--- src/rtl/vga_sync_recover.sv ---
// vga_sync_recover: recovers hpos/vpos/visible and lock status from incoming active-high hsync/vsync
// Ports: clk pixel clock; reset async active-high; hsync_in/vsync_in source syncs;
// hpos/vpos recovered position (source position one cycle late); visible locked and in view;
// locked h_locked & v_locked; line_len last line period; frame_lines last frame line count;
// timing_err one-cycle pulse on a bad or lost period.
module vga_sync_recover #(
    parameter int H_VIEW     = 640,
    parameter int H_TOTAL    = 800,
    parameter int H_EDGE_POS = 657,
    parameter int V_VIEW     = 480,
    parameter int V_TOTAL    = 525,
    parameter int V_EDGE_POS = 490,
    parameter int LOCK_LINES = 3
) (
    input  logic        clk,
    input  logic        reset,
    input  logic        hsync_in,
    input  logic        vsync_in,
    output logic [9:0]  hpos,
    output logic [9:0]  vpos,
    output logic        visible,
    output logic        locked,
    output logic [11:0] line_len,
    output logic [10:0] frame_lines,
    output logic        timing_err
);
    localparam int G_W = $clog2(LOCK_LINES + 1);
    localparam logic [9:0]     H_LAST = 10'(H_TOTAL - 1);
    localparam logic [9:0]     H_LOAD = 10'(H_EDGE_POS);
    localparam logic [9:0]     H_VIS  = 10'(H_VIEW);
    localparam logic [9:0]     V_LAST = 10'(V_TOTAL - 1);
    localparam logic [9:0]     V_LOAD = 10'(V_EDGE_POS);
    localparam logic [9:0]     V_VIS  = 10'(V_VIEW);
    localparam logic [11:0]    H_LEN  = 12'(H_TOTAL);
    localparam logic [10:0]    V_LEN  = 11'(V_TOTAL);
    localparam logic [10:0]    L_MAX  = 11'(2 * V_TOTAL);
    localparam logic [G_W-1:0] G_MAX  = G_W'(LOCK_LINES);

    logic           hs_prev, vs_prev, seen_h, seen_v, h_locked, v_locked;
    logic [11:0]    hcnt;
    logic [10:0]    lcnt;
    logic [G_W-1:0] good;
    logic           hrise, vrise, h_bad, h_lost, v_bad;
    logic [10:0]    cap;
    logic [G_W-1:0] good_inc;

    // h_lost fires only on the transition into saturation, so a dead hsync pulses once
    always_comb begin
        hrise    = hsync_in & ~hs_prev;
        vrise    = vsync_in & ~vs_prev;
        h_bad    = hrise & seen_h & (hcnt != H_LEN);
        h_lost   = ~hrise & (hcnt == 12'd4094);
        cap      = (&lcnt) ? lcnt : lcnt + 11'(hrise);
        v_bad    = vrise & seen_v & (cap != V_LEN);
        good_inc = (good == G_MAX) ? good : good + G_W'(1);
    end

    assign visible = locked & (hpos < H_VIS) & (vpos < V_VIS);

    always_ff @(posedge clk or posedge reset) begin
        if (reset) begin
            hs_prev     <= 1'b1;
            vs_prev     <= 1'b1;
            hpos        <= '0;
            vpos        <= '0;
            line_len    <= '0;
            frame_lines <= '0;
            locked      <= 1'b0;
            timing_err  <= 1'b0;
            h_locked    <= 1'b0;
            v_locked    <= 1'b0;
            seen_h      <= 1'b0;
            seen_v      <= 1'b0;
            hcnt        <= '0;
            lcnt        <= '0;
            good        <= '0;
        end else begin
            hs_prev    <= hsync_in;
            vs_prev    <= vsync_in;
            hpos       <= hrise ? H_LOAD : (hpos == H_LAST) ? 10'd0 : hpos + 10'd1;
            vpos       <= vrise ? V_LOAD : (hpos != H_LAST) ? vpos : (vpos == V_LAST) ? 10'd0 : vpos + 10'd1;
            hcnt       <= hrise ? 12'd1 : (&hcnt) ? hcnt : hcnt + 12'd1;
            timing_err <= h_bad | h_lost | v_bad;
            locked     <= h_locked & v_locked;
            if (hrise) begin
                seen_h <= 1'b1;
                if (seen_h) begin
                    line_len <= hcnt;
                    good     <= h_bad ? '0 : good_inc;
                    h_locked <= ~h_bad & (good_inc == G_MAX);
                end
            end else if (h_lost) begin
                seen_h   <= 1'b0;
                h_locked <= 1'b0;
                good     <= '0;
            end
            if (vrise) begin
                lcnt        <= '0;
                frame_lines <= cap;
                seen_v      <= 1'b1;
                if (seen_v)
                    v_locked <= ~v_bad;
            end else begin
                if (hrise && !(&lcnt))
                    lcnt <= lcnt + 11'd1;
                if (lcnt > L_MAX) begin
                    v_locked <= 1'b0;
                    seen_v   <= 1'b0;
                end
            end
        end
    end
endmodule
--- config.mk ---
export PLATFORM = ihp-sg13g2
export DESIGN_NAME = vga_sync_recover
export DESIGN_NICKNAME = d
export VERILOG_FILES = /design/src/rtl/vga_sync_recover.sv
export SDC_FILE = /design/constraint.sdc
export NUM_CORES = 1
export LEC_CHECK = 0
export BUFFER_PORTS_ARGS = -buffer_cell sg13g2_buf_2
export CORE_MARGIN = 24
export CORE_UTILIZATION = 62
export DETAILED_ROUTE_END_ITERATION = 12
export GPL_ROUTABILITY_DRIVEN = 1
export GPL_TIMING_DRIVEN = 0
export HOLD_SLACK_MARGIN = 0.06
export PLACE_DENSITY = 0.88
export SLEW_MARGIN = 20
export SYNTH_ARGS = -nofsm -noshare
export SYNTH_HDL_FRONTEND = slang
export SYNTH_SLANG_ARGS = --single-unit
--- constraint.sdc ---
create_clock -name clk -period 3.1 [get_ports clk]
set_input_delay 0.775 -clock clk [delete_from_list [all_inputs] [get_ports clk]]
set_output_delay 0.775 -clock clk [all_outputs]
set_load 0.02 [all_outputs]
## Word level (Yosys, flattened, before mapping)

Cells that the tools add are included.

| word-level totals | value |
|---|---|
| bits of input ports | 4 |
| memory bits (writable) | 0 |
| memories | 0 |
| output and inout bits | 46 |
| latch bits | 0 |
| word-level logic and storage cells | 87 |
| bits in read-only memories | 0 |
| bits in registers | 76 |

| operators by class | value |
|---|---|
| $lt $le $gt $ge | 3 |
| $mul | 0 |
| shift operators | 0 |
| muxes and demuxes | 23 |
| equal/unequal tests | 12 |
| div/mod/pow operators | 0 |
| bitwise logic cells | 18 |
| reduce and logical (&&, ||, !) cells | 10 |
| add/sub/neg operators | 6 |

Operator list:

| cell | number |
|---|---|
| 2-to-1 mux 10 bit | 5 |
| 2-to-1 mux 11 bit | 3 |
| 2-to-1 mux 12 bit | 2 |
| adder 10 x 1 -> 10 bit (second input constant) | 2 |
| == test 10 bit (second input constant) | 2 |
| adder 12 x 1 -> 12 bit (second input constant) | 1 |
| == test 12 bit (second input constant) | 1 |
| != test 12 x 10 -> 1 bit (second input constant) | 1 |
| AND reduction 12 bit | 1 |
| adder 11 x 1 -> 11 bit | 1 |
| adder 11 x 1 -> 11 bit (second input constant) | 1 |
| AND 1 bit | 11 |
| > comparator 11 bit (second input constant) | 1 |
| != test 11 x 10 -> 1 bit (second input constant) | 1 |
| AND reduction 11 bit | 1 |
| < comparator 10 bit (second input constant) | 1 |
| < comparator 10 x 9 -> 1 bit (second input constant) | 1 |
| 2-to-1 mux 2 bit | 5 |
| != test 10 bit (second input constant) | 1 |
| 2-to-1 mux 1 bit | 8 |
| != test 2 bit (second input constant) | 4 |
| AND reduction 2 bit | 3 |
| nonzero test 2 bit | 3 |
| inverter 1 bit | 5 |
| 5 further kinds | 7 |

## Depth between registers and ports, before layout

Gate-level depths: netlist of the first run.

| depth | value |
|---|---|
| word-level depth | 9 |
| depth in mapped cells | 6 |
| depth with buffers taken out | 5 |

## Worst setup path after synthesis of the first run

No wires, ideal clock.

| timing path | value |
|---|---|
| kind | input to register |
| from | in hsync_in |
| to | reg line_len[2] |
| data required time | 2981 ps |
| slack | 1530 ps |
| setup time | 119 ps |
| cell stages on the path | 5 |
| path buffers | 2 |
| arrival time | 1451 ps |
| cells stage by stage | and2_1 > buf_2 > nand2_1 > buf_1 > mux2_1 |

| on the way | value |
|---|---|
| word-level cells in the longest chain between the ends | 2 |

RTL lines:

| element | RTL line | text |
|---|---|---|
| start, declared | 17 | `input logic hsync_in,` |
| AND 1 bit | 49 | `hrise = hsync_in & ~hs_prev;` |
| AND reduction 2 bit (no source line) | -- |  |
| end signal, assigned | 88 | `line_len <= hcnt;` |
| end, declared | 23 | `output logic [11:0] line_len,` |

No other way between the ends.
A chain may end at the register's enable or synchronous reset.

## Worst setup path in the final report of the first run

| timing path | value |
|---|---|
| from | reg vpos[5] |
| to | out visible |

| on the way | value |
|---|---|
| word-level cells in the longest chain between the ends | 2 |

RTL lines:

| element | RTL line | text |
|---|---|---|
| start, declared | 20 | `output logic [9:0] vpos,` |
| start signal, assigned | 81 | `vpos <= vrise ? V_LOAD : (hpos != H_LAST) ? vpos : (vpos == V_LAST) ? 10'd0 : vpos + 10'd1;` |
| < comparator 10 x 9 -> 1 bit | 58 | `assign visible = locked & (hpos < H_VIS) & (vpos < V_VIS);` |
| AND 1 bit | 58 |  |
| end, declared | 21 | `output logic visible,` |

No other way between the ends.

==> results.py, run 1 <==
metrics = {
    "detailed_routing": {
        "drt_pre_antenna_iters": 4,
        "detail-route-antenna-nets": 0,
        "drt_first_iter_violations": 257,
        "vias": 2993,
        "average_detailed_routed_wire_length_per_instance_um": 25.7,
        "route.final.wire_length_um": 11900,
        "total_drc_errors_in_the_routed_layout": 0,
        "vias_per_cell": 6.48,
    },
    "worst_hold_path": {
        "min_path_cells": 2,
        "hold_path_class": "reg2reg",
    },
    "sta": {
        "timing_max_transition_violations_final": 0,
        "grt_setup_unrepaired": "no",
        "max_clock_freq_mhz": 563,
        "drv_fanout": 1,
        "worst_slew_margin_rel": 0.838,
        "layout_min_cycle_time_ns": 1.77,
        "total_setup_violations_reported_at_the_end_of_the_flow": 0,
        "layout_worst_path_cycle_share": 0.573,
        "measured_slew_at_the_worst_slew_check_pin_ns": 0.407,
        "timing.final.hold_violations": 0,
        "tns_ns": 0,
        "worst_clock_skew_ns": 0.00268,
        "fin_worst_hold_slack_ns": 0.281,
    },
    "run_status": {
        "violations_in_the_final_reports": "fanout limit",
        "status": "finished, violations left",
    },
    "placed_design": {
        "routabilityCongestion": 0.494,
        "numPortBuffers": 49,
        "place.detailed.hpwl_um": 8920,
    },
    "finish": {
        "fillers": 426,
        "final_net_count": 464,
        "antenna_cells_inserted": 0,
        "post_route_cells_drive_above_1_share": 0.160,
        "areaGrowthSynthToFinish_pct": 15.6,
    },
    "critical_path": {
        "worst_setup_path_start_kind": "flop",
        "path_class": "reg2out",
        "signal_arrival_time_at_the_worst_endpoint_ns": 1.00,
        "critical_path.reg2reg.startpoint": "hs_prev$_DFF_PP1_",
        "r2r.worst_path.cells": 7,
        "required_time_worst_endpoint_ns": 2.32,
        "cp-end-kind": "primary output",
        "regToRegSetupSlack_ns": 1.67,
        "critPathCapture": "visible",
        "crit_fanout": 6,
        "worst_setup_path_startpoint": "vpos[5]$_DFFE_PP0P_",
        "rr_endpoint": "line_len[2]$_DFFE_PP0P_",
    },
    "floorplan": {
        "initial_utilization": 0.650,
        "floorplan.rows": 26,
        "fp.dieArea_um2": 22700,
        "die_width_um": 151,
        "vertical_extent_of_the_die_um": 151,
        "inserted_tap_cell_count": 0,
        "fp.coreArea_um2": 10000,
        "io_pins": 50,
    },
    "grt": {
        "number_of_antenna_violations_at_the_first_check_in_global_routing": 0,
        "grt_max_degree": 17,
        "first_pass_grt_wire_length_um": 19400,
        "vias_in_the_first_global_route": 3003,
        "globalRouteTotalUtil": 0.0765,
        "globalRoute.totalOverflow": 0,
    },
    "clocking": {
        "cts_buffer_depth": 2,
        "clk_latency_worst_skew_pair_ns": 0.34,
        "tritoncts": "built",
        "post_cts_hold_buffer_count": 0,
        "cts.htree.levels": 4,
        "numCtsBuffers": 17,
        "clk_root_buffer_cell": "sg13g2_buf_4",
        "postCtsResizedCells": 0,
        "post-cts-setup-buffers": 0,
        "clkSlewWorstSetupHoldPaths_ns": 0.03,
        "clkSinkCount": 76,
    },
    "power": {
        "clock_power_share": 0.278,
        "power.net_switching_w": 0.000422,
        "peakVddDrop_mv": 1.96,
        "part_of_the_power_in_registers": 0.634,
        "swShare": 0.182,
        "cell_internal_pwr_w": 0.00190,
        "total_leakage_power_nw": 206,
        "p_comb_frac": 0.089,
        "areal_power_density_over_the_cells_nw_per_um2": 307,
    },
    "synthesis": {
        "netlist.top_cell.by_area": "sg13g2_dfrbpq_1",
        "synth.yosys.seq_area_share": 0.570,
        "synth-seq-cells": 76,
        "synthesized_net_count": 374,
        "netlist_instances": 370,
        "average_size_of_a_mapped_cell_um2": 17.6,
        "yosys_warnings": 1,
        "yosys-top-cells-area": "sg13g2_dfrbpq_1, sg13g2_o21ai_1, sg13g2_nand2_1, sg13g2_nor2_1, sg13g2_a21oi_1",
        "synth_top_area_share": 0.570,
        "synth_cell_types": 28,
        "synth.cell_area_um2": 6530,
    },
    "run": {
        "timing.max_cap.violations": 0,
    },
}
[synthesized netlist by cell type (all sizes together)]
master	number
buf	12
nand3b	3
nor2	39
nor2b	4
and2	9
and3	3
nand4	10
and4	8
nor3	11
xor2	6
a21oi	26
dfrbpq	76
o21ai	35
mux2	11
nand2b	7
a21o	4
inv	20
xnor2	15
or2	2
or4	2
nand3	16
nand2	43
nor4	8
[layout make-up]
class	instances	area [um^2]	area share
Clock buffer	17	392	0.0519
Buffer	12	99.8	0.0132
Inverter	20	109	0.0144
Timing Repair Buffer	71	604	0.0800
Sequential cell	76	3720	0.493
Multi-Input combinational cell	262	2600	0.344
Clock inverter	4	21.8	0.00288
[worst min-delay path by stage]
stage	end	startpoint
floorplan	locked$_DFF_PP0_	h_locked$_DFFE_PP0P_
global placement	locked$_DFF_PP0_	h_locked$_DFFE_PP0P_
detailed placement	locked$_DFF_PP0_	h_locked$_DFFE_PP0P_
CTS	frame_lines[0]$_DFFE_PP0P_	frame_lines[0]$_DFFE_PP0P_
global route	frame_lines[2]$_DFFE_PP0P_	frame_lines[2]$_DFFE_PP0P_
finish	frame_lines[0]$_DFFE_PP0P_	frame_lines[0]$_DFFE_PP0P_
[registers in the layout (all words and copies together) (netlist names), 2 cells and up]
register     count
hpos            10
frame_lines     11
vpos            10
lcnt            11
hcnt            12
good             2
line_len        12
[critical path, stage by stage (launching register included)]
cell and delay (ns):
sg13g2_dfrbpq_1 0.23, sg13g2_nand4_1 0.19, sg13g2_and4_1 0.14, sg13g2_buf_2 0.10
[placed cells by master, fill, tap and decap left out]
cell,synthesis,layout
sg13g2_nor3_2,1,1
sg13g2_nand2b_1,7,7
sg13g2_buf_2,3,52
sg13g2_nor2b_1,4,4
sg13g2_buf_4,1,2
sg13g2_xor2_1,6,6
sg13g2_or4_1,2,2
sg13g2_or2_1,2,2
sg13g2_xnor2_1,15,15
sg13g2_nand3_1,16,16
sg13g2_nand3b_1,3,3
sg13g2_nor3_1,10,10
sg13g2_nand2_1,43,43
sg13g2_inv_1,20,24
sg13g2_and4_1,8,8
sg13g2_nor4_1,6,6
sg13g2_nor2_1,38,38
sg13g2_nand4_1,10,10
sg13g2_and2_1,9,9
sg13g2_nor4_2,2,2
sg13g2_a21o_1,4,4
sg13g2_buf_1,8,30
sg13g2_o21ai_1,35,35
sg13g2_a21oi_1,26,26
sg13g2_and3_1,3,3
sg13g2_buf_8,0,16
sg13g2_dfrbpq_1,76,76
sg13g2_nor2_2,1,1
sg13g2_mux2_1,11,11
[cells by family (layout without fill, tap and decap cells)]
| group | count (synthesis) | in the layout | synth area share |
|---|---|---|---|
| multiplexers | 11 | 11 | 0.0306 |
| buffers and inverters | 32 | 124 | 0.0320 |
| flip-flops | 76 | 76 | 0.570 |
| XOR/XNOR | 21 | 21 | 0.0467 |
| AO/OA/AOI/OAI | 65 | 65 | 0.0925 |
| AND/OR/NAND/NOR | 165 | 165 | 0.228 |
[layer usage]
metal,GRT usage,routed length [um],up-vias
Metal5,0,0,-
Metal4,0.00309,523,0
Metal3,0.118,5380,93
Metal2,0.194,5970,1382
Metal1,-,-,1518
[stage by stage]
step | total power, W | std cells | cell area [um^2] | setup WS (ns) | util
floorplan | 0.00161 | 370 | 6530 | 0.796 | -
global placement | 0.00168 | 419 | 6970 | 0.303 | 0.694
detailed placement | 0.00169 | 441 | 7130 | 1.02 | 0.710
CTS | 0.00233 | 462 | 7550 | 1.32 | 0.751
global route | 0.00240 | 462 | 7550 | 1.23 | 0.751
finish | 0.00232 | 462 | 7550 | 1.33 | 0.751
[power groups by stage]
stage | clock (W) | combinational (W) | sequential (W)
6_report | 0.000644 | 0.000206 | 0.00147
3_5_place_dp | 0 | 0.000210 | 0.00148
3_3_place_gp | 0 | 0.000196 | 0.00148
2_1_floorplan | 0 | 0.000102 | 0.00150
5_1_grt | 0.000695 | 0.000227 | 0.00148
4_1_cts | 0.000652 | 0.000209 | 0.00147
No activity file was read; power rests on OpenSTA's default activity.
==> inputs of run 2 (changes only) <==
Settings changed: ABC_AREA set to 1, CORE_UTILIZATION 62 to 52, PLACE_DENSITY 0.88 to 0.78.
Clock period 3.1 ns to 1.63 ns, I/O delays scaled along.
==> run 2 against run 1 <==
Net effect:
- the flow still finishes with violations (fanout limit)
- synthesized cell count grew 15%
- critical path type is now reg2reg
- flip-flop and latch count is the same
- synthesized area grew 1.5%
==> results.py, run 2 <==
metrics = {
    "synthesis": {
        "synth.cell_area_um2": 6630,
        "synth-seq-cells": 76,
        "netlist_instances": 426,
        "synth.yosys.seq_area_share": 0.562,
        "synth.area.mux_share": 0.0109,
        "average_size_of_a_mapped_cell_um2": 15.6,
        "netlist.top_cell.by_area": "sg13g2_dfrbpq_1",
        "synth_comb_area_leader": "simple AND/OR/NAND/NOR gates",
        "synth_compound_gate_area_share": 0.0993,
        "post_synth_xor_area_fraction": 0.00876,
        "yosys-top-cells-area": "sg13g2_dfrbpq_1, sg13g2_nand2_1, sg13g2_a21oi_1, sg13g2_nor2_1, sg13g2_inv_1",
        "yosys_warnings": 1,
        "post_synth_and_or_nand_nor_area_fraction": 0.256,
        "synthesized_net_count": 430,
        "synth.cells.most_frequent": "sg13g2_nand2_1, sg13g2_dfrbpq_1, sg13g2_inv_1",
        "synth_top_area_share": 0.562,
        "synth_cell_types": 28,
        "synth_top_flop_cell": "sg13g2_dfrbpq_1",
        "synth.most_common_cell": "sg13g2_nand2_1",
    },
    "clocking": {
        "clk_root_buffer_cell": "sg13g2_buf_4",
        "numCtsBuffers": 17,
        "post-cts-setup-buffers": 0,
        "cts_buffer_depth": 2,
        "clk_latency_worst_skew_pair_ns": 0.33,
        "postCtsResizedCells": 0,
        "clkSinkCount": 76,
        "post_cts_hold_buffer_count": 0,
        "cts.htree.levels": 4,
        "clkSlewWorstSetupHoldPaths_ns": 0.03,
        "tritoncts": "built",
    },
    "power": {
        "p_total_w": 0.00440,
        "peakVddDrop_mv": 8.01,
        "areal_power_density_over_the_cells_nw_per_um2": 576,
        "total_leakage_power_nw": 339,
    },
    "finish": {
        "final_design_instance_area_without_fill_um2": 7650,
        "final-instance-count-excl-fill": 518,
        "layout_commonest_cell": "sg13g2_nand2_1",
        "leading_cell_types_in_the_layout_fill_and_taps_excluded": "sg13g2_nand2_1, sg13g2_dfrbpq_1, sg13g2_inv_1",
        "fillers": 628,
        "final_net_count": 520,
        "final_util": 0.619,
        "post_route_cells_drive_above_1_share": 0.176,
        "largest_registers": "hcnt (12), line_len (12)",
        "antenna_cells_inserted": 0,
        "areaGrowthSynthToFinish_pct": 15.4,
    },
    "placed_design": {
        "routabilityCongestion": 0.521,
        "detailed_place.area_um2": 7240,
        "numPortBuffers": 49,
        "placed_cells_incl_taps": 497,
        "place.detailed.hpwl_um": 9820,
    },
    "worst_hold_path": {
        "hold_path_class": "in2reg",
        "hold_path.startpoint": "hsync_in",
        "hold_path_end": "hs_prev$_DFF_PP1_",
        "min_path_cells": 2,
    },
    "sta": {
        "layout_worst_path_cycle_share": 0.847,
        "max_clock_freq_mhz": 724,
        "worst_slew_margin_rel": 0.845,
        "measured_slew_at_the_worst_slew_check_pin_ns": 0.388,
        "timing_max_transition_violations_final": 0,
        "grt_setup_unrepaired": "no",
        "total_setup_violations_reported_at_the_end_of_the_flow": 0,
        "drv_fanout": 1,
        "timing.final.hold_violations": 0,
        "worst_clock_skew_ns": 0.00305,
        "layout_min_cycle_time_ns": 1.38,
    },
    "grt": {
        "number_of_antenna_violations_at_the_first_check_in_global_routing": 0,
        "globalRouteTotalUtil": 0.0681,
        "globalRoute.totalOverflow": 0,
        "vias_in_the_first_global_route": 3145,
        "first_pass_grt_wire_length_um": 20200,
        "grt_max_degree": 17,
    },
    "floorplan": {
        "inserted_tap_cell_count": 0,
        "floorplan.rows": 29,
        "initial_utilization": 0.536,
        "die_width_um": 161,
        "fp.coreArea_um2": 12400,
        "vertical_extent_of_the_die_um": 161,
        "fp.dieArea_um2": 25900,
        "io_pins": 50,
    },
    "detailed_routing": {
        "detail-route-antenna-nets": 0,
        "route.final.wire_length_um": 12500,
        "drt_pre_antenna_iters": 4,
        "average_detailed_routed_wire_length_per_instance_um": 24.2,
        "total_drc_errors_in_the_routed_layout": 0,
        "vias": 3143,
        "vias_per_cell": 6.07,
        "drt_first_iter_violations": 191,
    },
    "critical_path": {
        "crit_fanout": 8,
        "path_class": "reg2reg",
        "rr_endpoint": "timing_err$_DFF_PP0_",
        "regToRegSetupSlack_ns": 0.25,
        "required_time_worst_endpoint_ns": 1.85,
        "r2r.worst_path.cells": 11,
        "critical_path.reg2reg.startpoint": "hs_prev$_DFF_PP1_",
        "cp-end-kind": "flop",
        "signal_arrival_time_at_the_worst_endpoint_ns": 1.60,
        "worst_setup_path_start_kind": "flop",
    },
    "run": {
        "timing.max_cap.violations": 0,
    },
    "run_status": {
        "status": "finished, violations left",
        "violations_in_the_final_reports": "fanout limit",
    },
}
## run 2: cell count changes after synthesis, moves of 7 or more
cell | previous run | this run
sg13g2_nand3_1 | 16 | 25
sg13g2_mux2_1 | 11 | 4
sg13g2_nand2_1 | 43 | 83
sg13g2_and2_1 | 9 | 2
sg13g2_a22oi_1 | 0 | 9
sg13g2_xnor2_1 | 15 | 4
sg13g2_and4_1 | 8 | 0
sg13g2_a21oi_1 | 26 | 34
sg13g2_o21ai_1 | 35 | 20
sg13g2_inv_1 | 20 | 54
## run 2: cells by family (layout without fill, tap and decap cells)
group | after synthesis | after routing
xor+xnor | 4 | 4
mux | 4 | 4
buf+inv | 69 | 161
simple gates | 205 | 205
compound gates | 68 | 68
flops | 76 | 76
## run 2: critical path: stages (launching register included)
cell and delay (ns):
sg13g2_dfrbpq_1 0.18, sg13g2_nand2_2 0.11, sg13g2_inv_2 0.10, sg13g2_buf_2 0.11
sg13g2_buf_1 0.20, sg13g2_nand3_1 0.12, sg13g2_nand2_1 0.06, sg13g2_a21oi_1 0.10
sg13g2_nor2_1 0.08, sg13g2_nand2_1 0.09, sg13g2_nand2_1 0.06, sg13g2_nand2b_1 0.05
## run 2: cell type report
cell class / count / area [um^2] / share of cell area
Sequential cell: 76 / 3720 / 0.487
Timing Repair Buffer: 71 / 604 / 0.0790
Inverter: 59 / 332 / 0.0434
Clock buffer: 17 / 392 / 0.0512
Clock inverter: 4 / 21.8 / 0.00285
Multi-Input combinational cell: 281 / 2490 / 0.325
Buffer: 10 / 88.9 / 0.0116
## run 2: per-stage QoR
step	TNS [ns]	hold WS [ns]	worst slack (ns)
floorplan	0	0.246	0.354
global placement	0	0.260	0.0231
detailed placement	-0.0718	0.268	-0.0485
CTS	0	0.185	0.240
global route	0	0.170	0.0766
finish	0	0.196	0.249
## run 2: worst max-delay path by stage
| stage | start | end | depth (start not counted) |
|---|---|---|---|
| 3_5_place_dp | hsync_in | timing_err$_DFF_PP0_ | 12 |
| 3_3_place_gp | reset | hpos[8]$_DFF_PP0_ | 2 |
| 4_1_cts | hs_prev$_DFF_PP1_ | timing_err$_DFF_PP0_ | 11 |
| 6_report | hs_prev$_DFF_PP1_ | timing_err$_DFF_PP0_ | 11 |
| 5_1_grt | lcnt[0]$_DFFE_PP0P_ | timing_err$_DFF_PP0_ | 9 |
| 2_1_floorplan | reset | frame_lines[0]$_DFFE_PP0P_ | 1 |
## run 2: layer usage
layer / GRT usage / up-vias / wire length [um]
Metal2: 0.176 / 1415 / 6670
Metal3: 0.104 / 97 / 5280
Metal4: 0 / 0 / 596
Metal1: - / 1631 / -
Metal5: 0 / - / 0
## run 2: report_power, final
part | internal, W | switching [W] | total (W)
clock | 0.000746 | 0.000490 | 0.00124
sequential | 0.00269 | 0.0000774 | 0.00277
combinational | 0.000159 | 0.000240 | 0.000399
==> inputs of run 3 (changes only) <==
Settings changed: CORE_UTILIZATION 52 to 57, PLACE_DENSITY 0.78 to 0.81.
Clock period 1.63 ns to 1.4 ns, I/O delays scaled along.
==> run 3 against run 2 <==
Net effect:
- the flow still finishes with violations (fanout limit)
- sequential share of layout area fell by 0.41 points
- flip-flop and latch count unchanged
- non-clock buffer count increased by 3
- worst hold slack lost 0.059 ns
- clock-buffer cell count is the same
- routed wire length is 2.9% higher
- register-to-register slack worse by 0.22 ns
- largest cell class unchanged
==> results.py, run 3 (synthesized netlist as in run 2, its figures left out) <==
metrics = {
    "clocking": {
        "numCtsBuffers": 17,
        "clkSlewWorstSetupHoldPaths_ns": 0.03,
        "cts.htree.levels": 4,
        "cts_buffer_depth": 2,
        "tritoncts": "built",
        "clk_latency_worst_skew_pair_ns": 0.33,
        "clkSinkCount": 76,
        "clk_root_buffer_cell": "sg13g2_buf_4",
        "post_cts_hold_buffer_count": 0,
    },
    "grt": {
        "first_pass_grt_wire_length_um": 20500,
        "globalRouteTotalUtil": 0.0743,
        "number_of_antenna_violations_at_the_first_check_in_global_routing": 0,
        "globalRoute.totalOverflow": 0,
        "grt_max_degree": 17,
        "vias_in_the_first_global_route": 3171,
    },
    "detailed_routing": {
        "vias": 3266,
        "total_drc_errors_in_the_routed_layout": 0,
        "drt_pre_antenna_iters": 5,
        "detail-route-antenna-nets": 0,
        "drt_first_iter_violations": 209,
        "vias_per_cell": 6.27,
        "route.final.wire_length_um": 12900,
        "average_detailed_routed_wire_length_per_instance_um": 24.8,
    },
    "floorplan": {
        "fp.coreArea_um2": 11000,
        "initial_utilization": 0.604,
        "inserted_tap_cell_count": 0,
        "die_width_um": 156,
        "floorplan.rows": 27,
        "vertical_extent_of_the_die_um": 156,
        "io_pins": 50,
        "fp.dieArea_um2": 24300,
    },
    "sta": {
        "total_setup_violations_reported_at_the_end_of_the_flow": 0,
        "layout_min_cycle_time_ns": 1.37,
        "timing_max_transition_violations_final": 0,
        "grt_setup_unrepaired": "yes",
        "layout_worst_path_cycle_share": 0.978,
        "tns_ns": 0,
        "worst_clock_skew_ns": 0.00656,
        "fin_worst_hold_slack_ns": 0.137,
        "worst_slew_margin_rel": 0.877,
        "measured_slew_at_the_worst_slew_check_pin_ns": 0.309,
        "drv_fanout": 1,
        "max_clock_freq_mhz": 730,
        "timing.final.hold_violations": 0,
    },
    "power": {
        "peakVddDrop_mv": 7.06,
        "areal_power_density_over_the_cells_nw_per_um2": 666,
        "total_leakage_power_nw": 247,
    },
    "finish": {
        "final_design_instance_area_without_fill_um2": 7710,
        "leading_cell_types_in_the_layout_fill_and_taps_excluded": "sg13g2_nand2_1, sg13g2_dfrbpq_1, sg13g2_inv_1",
        "final_util": 0.703,
        "fillers": 530,
        "largest_registers": "hcnt (12), line_len (12)",
        "antenna_cells_inserted": 0,
        "post_route_cells_drive_above_1_share": 0.192,
        "final_net_count": 523,
        "layout_commonest_cell": "sg13g2_nand2_1",
        "areaGrowthSynthToFinish_pct": 16.4,
        "final-instance-count-excl-fill": 521,
    },
    "placed_design": {
        "place.detailed.hpwl_um": 9870,
        "placed_cells_incl_taps": 496,
        "routabilityCongestion": 0.520,
        "detailed_place.area_um2": 7230,
        "numPortBuffers": 49,
    },
    "critical_path": {
        "signal_arrival_time_at_the_worst_endpoint_ns": 1.58,
        "crit_fanout": 8,
        "required_time_worst_endpoint_ns": 1.61,
        "cp-end-kind": "flop",
        "path_class": "reg2reg",
        "worst_setup_path_start_kind": "flop",
    },
    "worst_hold_path": {
        "hold_path_class": "in2reg",
    },
    "run": {
        "timing.max_cap.violations": 0,
    },
    "run_status": {
        "violations_in_the_final_reports": "fanout limit",
        "status": "finished, violations left",
    },
}
run 3: cell count changes in the layout (fill, tap and decap cells not counted), sizes merged:
cell	delta
buf	+3
run 3: critical path: stages, from the launching register on:
cell and delay, ns:
sg13g2_dfrbpq_1 0.23, sg13g2_nand2_2 0.10, sg13g2_nor2_2 0.16, sg13g2_nand4_1 0.22
sg13g2_xnor2_1 0.16, sg13g2_nand2_1 0.10, sg13g2_nor2b_1 0.07, sg13g2_nand2_1 0.07
sg13g2_nand2_1 0.06, sg13g2_nand2b_1 0.07
run 3: stage by stage:
| stage | power (W) | worst slack (ns) |
|---|---|---|
| after detailed placement | 0.00372 | -0.338 |
| after CTS | 0.00516 | 0.0351 |
| after floorplan | 0.00352 | 0.181 |
| after global routing | 0.00532 | -0.0594 |
| after global placement | 0.00369 | -0.161 |
| final | 0.00514 | 0.0307 |
run 3: metal layers:
metal   wire, um  GRT usage
Metal2      6580      0.188
Metal3      5680      0.117
Metal4       640   0.000378
Metal5        11          0
run 3: layout make-up:
cell class,count,area [um^2],share of cell area
sequential,76,3720,0.483
multi-input combinational,281,2510,0.326
timing repair buffer,74,644,0.0835
clock buffer,17,392,0.0508
inverter,59,332,0.0430
buffer,10,88.9,0.0115
clock inverter,4,21.8,0.00282
run 3: repair_timing:
item | in CTS | in global routing
pin swaps | 0 | 3
setup buffers | 0 | 4
setup endpoints to repair | 9 | 13
gates resized for setup | 4 | 5
run 3: power by group:
group          total, W  switching (W)  internal (W)
sequential      0.00322      0.0000894       0.00313
clock           0.00144       0.000572      0.000869
combinational  0.000480       0.000290      0.000189
run 3: worst paths after layout:
check / start / endpoint / slack, ns / depth (start not counted)
min: hsync_in / hs_prev$_DFF_PP1_ / 0.14 / 2
max in group asynchronous: reset / hcnt[6]$_DFFE_PP0P_ / 0.27 / 6
max: lcnt[0]$_DFFE_PP0P_ / timing_err$_DFF_PP0_ / 0.03 / 9
max reg2reg: lcnt[0]$_DFFE_PP0P_ / timing_err$_DFF_PP0_ / 0.03 / 9
min reg2reg: h_locked$_DFFE_PP0P_ / locked$_DFF_PP0_ / 0.28 / 2
min in group asynchronous: reset / hcnt[11]$_DFFE_PP0P_ / 0.35 / 3
